**config.mk**
```make
export PLATFORM = ihp-sg13g2
export DESIGN_NAME = lr35902_intctl
export DESIGN_NICKNAME = d
export VERILOG_FILES = /design/src/rtl/lr35902_intctl.sv
export SDC_FILE = /design/constraint.sdc
export NUM_CORES = 1
export LEC_CHECK = 0
export BUFFER_PORTS_ARGS = -buffer_cell sg13g2_buf_2
export CORE_AREA = 18 18 89 92
export CTS_BUF_LIST = sg13g2_buf_4 sg13g2_buf_8
export DETAILED_ROUTE_END_ITERATION = 12
export DIE_AREA = 0 0 107 110
export MAX_ROUTING_LAYER = Metal4
export PLACE_DENSITY = 0.68
export SLEW_MARGIN = 20
export SYNTH_ARGS = -nofsm -noshare
export SYNTH_HDL_FRONTEND = slang
export SYNTH_SLANG_ARGS = --single-unit
export TNS_END_PERCENT = 5
```
**constraint.sdc**
```tcl
create_clock -name clk -period 2.1 [get_ports clk]
set_clock_uncertainty 0.1 [all_clocks]
set_input_delay 0.105 -clock clk [delete_from_list [all_inputs] [get_ports clk]]
set_output_delay 0.105 -clock clk [all_outputs]
set_load 0.02 [all_outputs]
```
**src/rtl/lr35902_intctl.sv**
```systemverilog
// LR35902 interrupt controller: IF/IE registers, source edge detection,
// priority selection and a small dispatch FSM (IDLE -> PEND -> VEC).
// Optional build macro LR35902_INTCTL_SYNC_EN inserts a 2-flop synchronizer
// on irq_src ahead of edge detection; when undefined, irq_src is sampled
// directly.
module lr35902_intctl (
    input  logic       clk,
    input  logic       reset_n,
    input  logic       cs_if,
    input  logic       cs_ie,
    input  logic       wr,
    input  logic [7:0] din,
    output logic [7:0] dout,
    input  logic [4:0] irq_src,
    output logic       int_req,
    input  logic       int_ack,
    output logic [7:0] vec,
    output logic       vec_valid,
    output logic       wake
);

    typedef enum logic [1:0] {
        ST_IDLE = 2'd0,
        ST_PEND = 2'd1,
        ST_VEC  = 2'd2
    } state_t;

    state_t     r_state;
    state_t     w_state_next;
    logic [4:0] r_if;
    logic [4:0] w_if_next;
    logic [7:0] r_ie;
    logic [4:0] r_src_prev;
    logic [7:0] r_vec;
    logic [7:0] w_vec_next;
    logic [4:0] w_src_s;
    logic [4:0] w_rise;
    logic [4:0] w_pending;
    logic [4:0] w_clr_mask;
    logic [2:0] w_idx;
    logic       w_ack_ok;

`ifdef LR35902_INTCTL_SYNC_EN
    logic [4:0] r_sync1;
    logic [4:0] r_sync2;

    // Two-stage synchronizer for asynchronous interrupt sources.
    always_ff @(posedge clk or negedge reset_n) begin
        if (!reset_n) begin
            r_sync1 <= 5'h00;
            r_sync2 <= 5'h00;
        end else begin
            r_sync1 <= irq_src;
            r_sync2 <= r_sync1;
        end
    end

    assign w_src_s = r_sync2;
`else
    assign w_src_s = irq_src;
`endif

    // Rising edges relative to the previous sample; history starts at zero
    // so a source already high at reset release still raises its flag.
    assign w_rise    = w_src_s & ~r_src_prev;
    assign w_pending = r_if & r_ie[4:0];
    assign w_ack_ok  = int_ack && (r_state != ST_VEC);
    assign wake      = |w_pending;

    // Priority encoder: lowest set index wins (vblank highest).
    always_comb begin
        w_idx = 3'd0;
        for (int i = 4; i >= 0; i--) begin
            if (w_pending[i]) begin
                w_idx = 3'(i);
            end
        end
    end

    // Acknowledge clears only the selected flag, and only if something was pending.
    always_comb begin
        w_clr_mask = 5'h00;
        if (w_ack_ok && (w_pending != 5'h00)) begin
            w_clr_mask = 5'h01 << w_idx;
        end
    end

    // IF next value: CPU write, then acknowledge clear, then source edges win.
    always_comb begin
        w_if_next = r_if;
        if (wr && cs_if) begin
            w_if_next = din[4:0];
        end
        w_if_next = (w_if_next & ~w_clr_mask) | w_rise;
    end

    // Vector is captured on an accepted acknowledge and held otherwise;
    // a cancelled dispatch (nothing pending) yields 0x00.
    always_comb begin
        w_vec_next = r_vec;
        if (w_ack_ok) begin
            if (w_pending != 5'h00) begin
                w_vec_next = 8'h40 + {2'b00, w_idx, 3'b000};
            end else begin
                w_vec_next = 8'h00;
            end
        end
    end

    // Register state: flags, enables, source history and latched vector.
    always_ff @(posedge clk or negedge reset_n) begin
        if (!reset_n) begin
            r_if       <= 5'h00;
            r_ie       <= 8'h00;
            r_src_prev <= 5'h00;
            r_vec      <= 8'h00;
        end else begin
            r_if       <= w_if_next;
            r_src_prev <= w_src_s;
            r_vec      <= w_vec_next;
            if (wr && cs_ie) begin
                r_ie <= din;
            end
        end
    end

    // FSM state register.
    always_ff @(posedge clk or negedge reset_n) begin
        if (!reset_n) begin
            r_state <= ST_IDLE;
        end else begin
            r_state <= w_state_next;
        end
    end

    // FSM next state and decoded outputs; VEC always lasts exactly one cycle.
    always_comb begin
        w_state_next = r_state;
        int_req      = 1'b0;
        vec_valid    = 1'b0;
        case (r_state)
            ST_IDLE: begin
                if (w_ack_ok) begin
                    w_state_next = ST_VEC;
                end else if (w_pending != 5'h00) begin
                    w_state_next = ST_PEND;
                end
            end
            ST_PEND: begin
                int_req = 1'b1;
                if (w_ack_ok) begin
                    w_state_next = ST_VEC;
                end else if (w_pending == 5'h00) begin
                    w_state_next = ST_IDLE;
                end
            end
            ST_VEC: begin
                vec_valid = 1'b1;
                if (w_pending != 5'h00) begin
                    w_state_next = ST_PEND;
                end else begin
                    w_state_next = ST_IDLE;
                end
            end
            default: begin
                w_state_next = ST_IDLE;
            end
        endcase
    end

    // Register read mux; unused IF bits read as ones.
    always_comb begin
        dout = 8'h00;
        if (cs_if) begin
            dout = {3'b111, r_if};
        end else if (cs_ie) begin
            dout = r_ie;
        end
    end

    assign vec = r_vec;

endmodule
```
Yosys cells after proc, flatten, opt, wreduce, memory -nomap -nowiden
Cells that the tools add are included.

Register bits after elaboration: 28. Bits in latches: 0. Memory bits (writable): 0. Memories kept: 0. Output and inout bits: 19. Word-level logic and storage cells: 45. Bits in read-only memories: 0. Bits of input ports: 19.

Reduce and logical (&&, ||, !) cells: 9. Equality and inequality tests: 5. Shift operators: 1. Magnitude comparators: 0. Div/mod/pow operators: 0. Muxes and demuxes: 18. Add/subtract/negate cells: 1. Multiply operators: 0. Bitwise operators: 6.

Operator list (number): $mux 8 (3); $and 5x5->5 (3); $mux 3 (5); $mux 5 (2); $not 5->5 (2); $add 7x6->8 const A (1); $mux 2 (4); $ne 3x3->1 const B (2); $pmux 2 s3 (1); $logic_not 5->1 (1); $or 5x5->5 (1); $reduce_bool 5->1 (1); $reduce_or 5->1 (1); $shl 1x3->5 const A (1); $logic_and 1x1->1 (4); $mux 1 (3); $eq 2x1->1 const B (1); $eq 2x2->1 const B (1); $logic_not 2->1 (1); $ne 2x2->1 const B (1); $reduce_and 2->1 (1).

Longest topological paths before layout
Gate-level depths: netlist of the first run.

Depth after elaboration: 11. Gate-level depth with buffers: 4. Mapped depth without buffers: 4.

Least setup slack after synthesis of the first run
Ideal clock, no wire load.

Path type: register to register. From: register r_ie[0]. To: register r_vec[6] (netlist: vec[6]). Path buffers: 0. Setup slack: 1.101 ns. Clock period less this slack: 0.999 ns. Library setup time: 0.125 ns. Arrival: 0.774 ns. Data required time: 1.875 ns. Cell stages (with the launch flop): 4. Cells stage by stage: dfrbpq_1 > a22oi_1 > nand3_1 > mux2_1.

Longest elaborated chain between the ends: 4. Elaborated cells on any way between the ends: 5. Those cells by class: add/sub: 1; mux: 2; bitwise: 1; reduce/logical: 1.

RTL lines: start, declared (line 32) `logic [7:0] r_ie;`; start signal, assigned (line 122) `r_ie <= din;`; $and 5x5->5 * (line 66) `assign w_pending = r_if & r_ie[4:0];`; $mux 3 (line 74) `if (w_pending[i]) begin`; $add 7x6->8 (line 103) `w_vec_next = 8'h40 + {2'b00, w_idx, 3'b000};`; $mux 8 * (line 102) `if (w_pending != 5'h00) begin`; end signal, assigned (line 120) `r_vec <= w_vec_next;`; end, declared (line 34) `logic [7:0] r_vec;`.

Mark *: on every way between the ends. The rest lies on a longest branch, timed or not. A chain may end at the register's enable or synchronous reset.

Final worst setup path of the first run
From: register r_ie[0]. To: output wake.

Longest elaborated chain between the ends: 2.

RTL lines: $and 5x5->5 (line 66); $reduce_or 5->1 (line 68) `assign wake = |w_pending;`; end, declared (line 19) `output logic wake`.

No other way between the ends.

==> results of run 1 <==
==> cell usage after synthesis <==
| cell | number | share of area, % |
|---|---|---|
| and3_1 | 4 | 2.4 |
| and4_1 | 1 | 0.70 |
| nand2_2 | 1 | 0.52 |
| tielo | 1 | 0.35 |
| nor4_1 | 1 | 0.52 |
| nand4_1 | 3 | 1.6 |
| nand2b_2 | 1 | 0.70 |
| nand3_1 | 2 | 0.87 |
| mux2_1 | 14 | 12 |
| buf_1 | 5 | 1.7 |
| nor2_1 | 1 | 0.35 |
| and2_1 | 5 | 2.2 |
| nand2_1 | 11 | 3.8 |
| a21o_1 | 6 | 3.7 |
| nand2b_1 | 2 | 0.87 |
| a21oi_1 | 3 | 1.3 |
| nor2b_1 | 7 | 3.0 |
| dfrbpq_1 | 24 | 56 |
| a22oi_1 | 6 | 3.1 |
| o21ai_1 | 6 | 2.6 |
| inv_1 | 4 | 1.0 |
==> area by class of cell <==
cell class	count	area, um2	share of cell area (%)
Inverter	4	21.8	0.840
Clock buffer	5	72.6	2.80
Multi-Input combinational cell	74	844	32.5
Sequential cell	24	1180	45.3
Tie cell	4	29.0	1.12
Timing Repair Buffer	45	450	17.4
==> state kept, by name, summed over array words and instances, names as in the netlist <==
signal      cells
r_src_prev      5
vec             4
r_ie            8
r_state         2
r_if            5
==> layer usage <==
layer,GRT usage (%),vias up
Metal1,-,489
Metal2,11.4,412
Metal3,8.58,14
Metal4,0,0
Metal5,-,-
==> cells by family after synthesis <==
kind of cell	after synthesis	synth area share, %
AO/OA/AOI/OAI	21	10.7
multiplexers	14	12.2
AND/OR/NAND/NOR	39	17.6
other	1	0.348
flip-flops	24	56.4
buffers and inverters	9	2.79
==> through the flow <==
stage          std cells  cell area, um2  util [%]  setup slack, ps
2_1_floorplan        111            2110         -             1100
3_5_place_dp         144            2410      47.5             1100
5_1_grt              156            2590      51.2              790
3_3_place_gp         144            2410      47.5             1100
6_report             156            2590      51.2              910
4_1_cts              156            2590      51.2              893
==> worst max-delay path, cell delays in order, from the launching register on <==
cell,delay [ps]
dfrbpq_1,220
a22oi_1,230
nand3_1,210
buf_2,150
==> path summary, 6_finish.rpt <==
path	start	endpoint	slack, ps	cells past startpoint
min in group asynchronous	reset_n	r_ie[5]	30	1
worst min-delay path	din[6]	r_ie[6]	7	2
worst max-delay path	r_ie[0]	wake	910	3
max in group asynchronous	reset_n	r_state[1]	1580	2
worst max register to register	r_ie[0]	vec[6]	1090	3
worst min register to register	r_state[1]	r_state[1]	200	1
==> cells in the final DEF, fill, tap and decap left out, types with 6 or more instances in the layout <==
cell / netlist / layout
buf_2: 0 / 33
dfrbpq_1: 24 / 24
mux2_1: 14 / 14
nand2_1: 11 / 11
nor2b_1: 7 / 7
dlygate4sd3_1: 0 / 7
a22oi_1: 6 / 6
a21o_1: 6 / 6
o21ai_1: 6 / 6
==> power breakdown <==
part           total (mW)  switching (mW)  internal, mW
Combinational       0.206           0.102         0.104
Clock               0.180          0.0919        0.0877
Sequential          0.723          0.0337         0.689
==> flow_metrics.tcl, run 1 <==
set metrics [dict create \
    grtUsageTotal_pct 6.82 \
    postCtsSetupBuffers 0 \
    clk_path_buf_depth 2 \
    syn2layout_area_growth_pct 24.4 \
    vdd_drop_max_mv 3.40 \
    ctsRootBufferMaster "buf_4" \
    worst-setup-path-type "register to primary output" \
    drt_iter0_markers 64 \
    gr-total-overflow 0 \
    hold_path.class "primary input to register" \
    ys_warn_count 1 \
    antenna_cells 0 \
    gp_congestion 0.649 \
    required_ps 1890 \
    drv_slew 0 \
    dr.max_layer_used "Metal4" \
    finalCriticalPeriod_ps 1190 \
    arrival_ps 990 \
    holdWs_ps 7.23 \
    dpl.hpwl_um 3190 \
    cts.clk_slew.worst_paths_ps 40 \
    rsz0062_at_grt "no" \
    drive_above_1_share_pct 25.6 \
    metal4_length_um 28 \
    fillers 277 \
    grt_pass1_wl_um 6260 \
    die-area_um2 11800 \
    wire_per_inst_um 25.5 \
    layout.nets 177 \
    p_leak_nw 172 \
    cts.sinks 24 \
    finalHoldViolations 0 \
    timing.fmax_mhz 840 \
    viasPerCell 5.87 \
    drt_pass1_iterations 4 \
    fin_tns_setup_ps 0 \
    cts_tree "built" \
    antenna_found_initial 0 \
    die_height_um 110 \
    num_vias 915 \
    metal3WireLength_um 1900 \
    ant_nets 0 \
    start_util_pct 41.1 \
    start_kind "register" \
    wl_metal2_um 2050 \
    cts_buffers 5 \
    synth_cell_types 21 \
    drc 0 \
    die_w_um 107 \
    maxCapViolations 0 \
    ctsHoldBuffers 7 \
    grt_max_degree 9 \
    io_pins 38 \
    drt_wl_total_um 3980 \
    clk_latency_ps 190 \
    htreeDepth 2 \
    worstSetupEndpointType "primary output" \
    maxSlewHeadroom_pct 90.5 \
    n_tap_cell 0 \
    fin_total_pwr_mw 1.11 \
    cts_resized 0 \
    finalCritPeriodShare_pct 56.7 \
    ys_seq_area_share_pct 56.4 \
    port_buffers 33 \
    syn_area_per_cell_um2 19.3 \
    std_cell_rows 19 \
    final-setup-viol-count 0 \
    synthesis.area_um2 2080 \
    ys_ff_latch 24 \
    synthCells 108 \
    drv_fanout 0 \
    power.density_nw_per_um2 427 \
    core_area_um2 5070 \
    outcome "complete, no violations" \
    crit_fanout 6 \
    grt_pass1_vias 1012 \
    worstMarginPinSlew_ps 239 \
]
(Power assumes the default switching activity.)
==> run 2, diff against run 1 <==
--- a/config.mk
+++ b/config.mk
@@ -5,13 +5,14 @@
 export SDC_FILE = /design/constraint.sdc
 export NUM_CORES = 1
 export LEC_CHECK = 0
+export ABC_AREA = 1
 export BUFFER_PORTS_ARGS = -buffer_cell sg13g2_buf_2
 export CORE_AREA = 18 18 89 92
 export CTS_BUF_LIST = sg13g2_buf_4 sg13g2_buf_8
 export DETAILED_ROUTE_END_ITERATION = 12
 export DIE_AREA = 0 0 107 110
 export MAX_ROUTING_LAYER = Metal4
-export PLACE_DENSITY = 0.68
+export PLACE_DENSITY = 0.71
 export SLEW_MARGIN = 20
 export SYNTH_ARGS = -nofsm -noshare
 export SYNTH_HDL_FRONTEND = slang
==> constraint.sdc (replaced) <==
create_clock -name clk -period 1 [get_ports clk]
set_clock_uncertainty 0.1 [all_clocks]
set_input_delay 0.05 -clock clk [delete_from_list [all_inputs] [get_ports clk]]
set_output_delay 0.05 -clock clk [all_outputs]
set_load 0.02 [all_outputs]
==> run 2 against run 1 <==
Compared with the run above: utilization grew 6.2 points; clock power grew 110%; global-route usage grew 0.45 points; wire length grew 4.7%; sequential cell count is the same; sequential power grew 110%; highest routed layer unchanged.
==> flow_metrics.tcl, run 2 <==
set metrics [dict create \
    outcome "complete, no violations" \
    regMostFlops "r_ie" \
    maxCapViolations 0 \
    final-setup-viol-count 0 \
    clk_latency_ps 190 \
    synthesis.area_um2 2100 \
    cts_buffers 5 \
    synth_top_area_share_pct 56.0 \
    antenna_found_initial 0 \
    viasPerCell 5.22 \
    p_leak_nw 155 \
    drt_pass1_iterations 4 \
    vdd_drop_max_mv 9.70 \
    finalHoldViolations 0 \
    syn2layout_area_growth_pct 38.4 \
    synthTopCellsByCount "nand2_1, dfrbpq_1, o21ai_1" \
    largest_reg_flops 8 \
    hold_path.class "primary input to register" \
    grt_pass1_vias 1113 \
    n_tap_cell 0 \
    busiest_layer "Metal2" \
    die_height_um 110 \
    ys_seq_area_share_pct 56.0 \
    timing.fmax_mhz 1050 \
    metal3WireLength_um 1740 \
    finalCriticalPeriod_ps 955 \
    clk_path_buf_depth 2 \
    fin_cells 204 \
    cts.sinks 24 \
    cts_tree "built" \
    final_common_cell "buf_2" \
    min_path_cells 4 \
    hold_path_end "r_state[0]" \
    std_cell_rows 19 \
    die_w_um 107 \
    fin_total_pwr_mw 2.34 \
    setup_ws_ps 45.4 \
    mostFrequentLayoutCells "buf_2, nand2_1, o21ai_1, dfrbpq_1, dlygate4sd3_1" \
    io_pins 38 \
    grt_pass1_wl_um 6770 \
    drc 0 \
    synth_cell_types 19 \
    start_util_pct 41.5 \
    gp_congestion 0.592 \
    ys_warn_count 1 \
    finalCritPeriodShare_pct 95.5 \
    grt_max_degree 9 \
    required_ps 970 \
    synthCells 132 \
    ant_nets 0 \
    ys_ff_latch 24 \
    worstSetupEndpointType "register" \
    synth_top_cells_by_area "dfrbpq_1, nand2_1, o21ai_1" \
    min_from "int_ack" \
    metal4_length_um 95 \
    metal3_usage_pct 8.01 \
    regArea_um2 1180 \
    drv_fanout 0 \
    fin_util_pct 57.4 \
    arrival_ps 930 \
    post-synth-top-area-cell "dfrbpq_1" \
    dp_slack_ps 64.2 \
    timing.rr.start "r_state[1]" \
    drt_wl_total_um 4170 \
    r2r_slack_ps 50 \
    use_metal2_pct 13.6 \
    r2r_end "r_if[1]" \
    dpl.cell_count 169 \
    stdcell_area_um2 2910 \
    gr-usage-metal4_pct 0 \
    layout.nets 225 \
    wire_per_inst_um 20.4 \
    cts.clk_slew.worst_paths_ps 40 \
    htreeDepth 2 \
    die-area_um2 11800 \
    syn_area_per_cell_um2 15.9 \
    drv_slew 0 \
    drive_above_1_share_pct 29.4 \
    antenna_cells 0 \
    post-synth-top-count-cell "nand2_1" \
    start_kind "register" \
    worstMarginPinSlew_ps 246 \
    gr-total-overflow 0 \
    multi_input_area_um2 769 \
    synthFlopType "dfrbpq_1" \
    reg_top3 "r_ie: 8 flops, r_if: 5 flops, r_src_prev: 5 flops" \
    port_buffers 33 \
    power.density_nw_per_um2 804 \
    fillers 278 \
    core_area_um2 5070 \
    post_dp_cell_area_um2 2430 \
    worst-setup-path-type "register to register" \
    wl_metal2_um 2330 \
    drt_iter0_markers 45 \
    num_vias 1064 \
    grtUsageTotal_pct 7.28 \
    dpl.hpwl_um 3200 \
    r2r.worst_path.cells 7 \
    crit_fanout 7 \
    ctsRootBufferMaster "buf_4" \
    maxSlewHeadroom_pct 90.2 \
]
run 2: what timing repair did:
item,4_1_cts,5_1_grt
endpoints found under the hold margin,22,0
endpoints found under the setup margin,1,8
hold buffers,17,0
setup buffers,0,13
gates resized for setup,1,9
pin swaps,0,3
run 2: cells by family (layout without fill, tap and decap cells):
family,count (synthesis),after routing,synth area share [%]
compound gates,26,26,11.9
buf+inv,24,93,7.43
mux,3,3,2.59
flops,24,24,56.0
other cells,1,4,0.345
simple gates,54,54,21.8
run 2: critical path, cell delays in order (launching register included):
cell and delay, ps:
dfrbpq_2 210, inv_4 30, nor2_2 40, nor2_2 150, buf_1 120, nand3_1 110
nand2_1 50, nand2_1 40
run 2: per-layer routing:
| layer | part of all wire (%) | vias up |
|---|---|---|
| Metal4 | 2.3 | 0 |
| Metal2 | 56 | 467 |
| Metal3 | 42 | 19 |
| Metal1 | - | 578 |
| Metal5 | 0 | - |
run 2: through the flow:
step                      hold slack, ps  setup TNS, ps
final                               8.47              0
after global routing                31.1          -5.41
after CTS                           9.64              0
after detailed placement            49.9              0
after global placement              48.0              0
after floorplan                    -17.8              0
run 2: worst max-delay path by stage:
stage / startpoint / endpoint / depth (start not counted)
after global routing: r_state[1] / r_if[2] / 8
after detailed placement: r_state[1] / r_if[2] / 8
final: r_state[1] / r_if[1] / 7
after floorplan: r_state[1] / r_if[4] / 6
after CTS: r_ie[0] / wake / 5
after global placement: r_state[1] / r_if[4] / 6
run 2: final cells by class:
cell class	count	share of cell area [%]
Clock buffer	5	2.50
Timing Repair Buffer	70	25.6
Inverter	18	3.74
Tie cell	4	0.998
Sequential cell	24	40.7
Multi-Input combinational cell	83	26.5
run 2: report_power, final:
| part | internal, mW | switching, mW | total, mW |
|---|---|---|---|
| Clock | 0.184 | 0.192 | 0.377 |
| Combinational | 0.223 | 0.246 | 0.469 |
| Sequential | 1.44 | 0.0542 | 1.49 |
==> run 3, diff against run 2 <==
--- a/config.mk
+++ b/config.mk
@@ -12,7 +12,7 @@
 export DETAILED_ROUTE_END_ITERATION = 12
 export DIE_AREA = 0 0 107 110
 export MAX_ROUTING_LAYER = Metal4
-export PLACE_DENSITY = 0.71
+export PLACE_DENSITY = 0.68
 export SLEW_MARGIN = 20
 export SYNTH_ARGS = -nofsm -noshare
 export SYNTH_HDL_FRONTEND = slang
==> constraint.sdc (replaced) <==
create_clock -name clk -period 1.15 [get_ports clk]
set_clock_uncertainty 0.1 [all_clocks]
set_input_delay 0.0575 -clock clk [delete_from_list [all_inputs] [get_ports clk]]
set_output_delay 0.0575 -clock clk [all_outputs]
set_load 0.02 [all_outputs]
==> run 3 against run 2 <==
Compared with the run above: non-clock buffer count fell by 16; clock power shrank 11%; sequential cell count stayed put; register-to-register slack improved by 150 ps; utilization shrank 3.6 points; critical endpoint is now wake; largest power group unchanged; sequential power decreased by 13%; largest cell class unchanged; die area unchanged; wire length up 1.1%.
==> flow_metrics.tcl, run 3 (synthesized netlist as in run 2, its figures left out) <==
set metrics [dict create \
    worstMarginPinSlew_ps 248 \
    die_w_um 107 \
    vdd_drop_max_mv 3.60 \
    hold_path.class "primary input to register" \
    cp_common_cell "nand2_2" \
    fin_total_pwr_mw 2.00 \
    final-setup-viol-count 0 \
    cts.clk_slew.worst_paths_ps 40 \
    grt_pass1_vias 1090 \
    mostFrequentLayoutCells "buf_2, nand2_1, dfrbpq_1" \
    port_buffers 33 \
    start_kind "register" \
    dpl.hpwl_um 3320 \
    start_util_pct 41.5 \
    clk_latency_ps 190 \
    clk_path_buf_depth 2 \
    die_height_um 110 \
    path_buf_inv 1 \
    htreeDepth 2 \
    drv_fanout 0 \
    final_common_cell "buf_2" \
    regMostFlops "r_ie" \
    io_pins 38 \
    reg_top3 "r_ie: 8 flops, r_if: 5 flops, r_src_prev: 5 flops" \
    power.density_nw_per_um2 732 \
    largest_reg_flops 8 \
    drc 0 \
    crit_fanout 4 \
    wire_per_inst_um 22.4 \
    drt_pass1_iterations 4 \
    viasPerCell 5.48 \
    fillers 288 \
    antenna_cells 0 \
    finalHoldViolations 0 \
    cts.sinks 24 \
    regArea_um2 1180 \
    maxCapViolations 0 \
    num_vias 1030 \
    worstSetupEndpointType "primary output" \
    holdWs_ps 29.1 \
    fin_tns_setup_ps 0 \
    setup_ws_ps 138 \
    ctsRootBufferMaster "buf_4" \
    antenna_found_initial 0 \
    maxSlewHeadroom_pct 90.1 \
    outcome "complete, no violations" \
    grt_max_degree 9 \
    cp_cell_sequence "nand2_2 > nand2_2 > nor2_1 > nand2_2 > buf_2" \
    worst-setup-path-type "register to primary output" \
    grt_pass1_wl_um 6830 \
    fin_cells 188 \
    timing.fmax_mhz 988 \
    cts_buffers 5 \
    std_cell_rows 19 \
    required_ps 990 \
    cts_tree "built" \
    finalCriticalPeriod_ps 1010 \
    cpPeakStageDelay_ps 210 \
    core_area_um2 5070 \
    grtUsageTotal_pct 7.48 \
    die-area_um2 11800 \
    postCtsSetupBuffers 0 \
    drv_slew 0 \
    p_leak_nw 163 \
    syn2layout_area_growth_pct 29.8 \
    finalCritPeriodShare_pct 88.0 \
    layout.nets 209 \
    drt_wl_total_um 4210 \
    rsz0062_at_grt "no" \
    arrival_ps 850 \
    multi_input_area_um2 762 \
    gp_congestion 0.599 \
    drt_iter0_markers 84 \
    n_tap_cell 0 \
    drive_above_1_share_pct 26.1 \
    crit_family "simple AND/OR/NAND/NOR gates" \
    slowest_stage "dfrbpq_1" \
    dpl.cell_count 169 \
    ant_nets 0 \
    gr-total-overflow 0 \
    dp_slack_ps 196 \
]
[run 3: power by group]
group	internal [mW]	switching (mW)
Clock	0.160	0.174
Sequential	1.25	0.0474
Combinational	0.160	0.208
[run 3: what timing repair did]
action | CTS | global route
hold buffers | 14 | 0
gates resized for setup | 0 | 0
endpoints found under the hold margin | 19 | 0
[run 3: final timing paths]
kind	slack, ps	cells after the start	to	startpoint
min reg2reg	170	1	r_if[0]	r_src_prev[0]
max reg2reg	200	8	r_if[2]	r_state[1]
max	140	5	wake	r_ie[0]
min	30	3	r_ie[1]	wr
min in group asynchronous	190	2	vec[4]	reset_n
max in group asynchronous	720	2	r_if[3]	reset_n
[run 3: worst min-delay path, delay by kind of cell]
family | cells | cell delay [ps]
AND/OR/NAND/NOR | 1 | 90
AO/OA/AOI/OAI | 1 | 70
buffers and inverters | 1 | 70
[run 3: area by class of cell]
cell class / count / share of cell area [%]
tie: 4 / 1.06
clock buffer: 5 / 2.66
sequential: 24 / 43.1
inverter: 18 / 3.99
timing repair buffer: 54 / 21.2
multi-input combinational: 83 / 27.9
[run 3: stage by stage]
| stage | area [um2] | utilization (%) |
|---|---|---|
| finish | 2730 | 53.8 |
| global route | 2730 | 53.8 |
| global placement | 2430 | 47.9 |
| detailed placement | 2430 | 47.9 |
| floorplan | 2120 | - |
| CTS | 2730 | 53.8 |
[run 3: routing by layer]
layer | global-route usage, % | wire, um
Metal5 | - | 0
Metal2 | 14.2 | 2420
Metal4 | 0 | 82
Metal3 | 8.07 | 1710
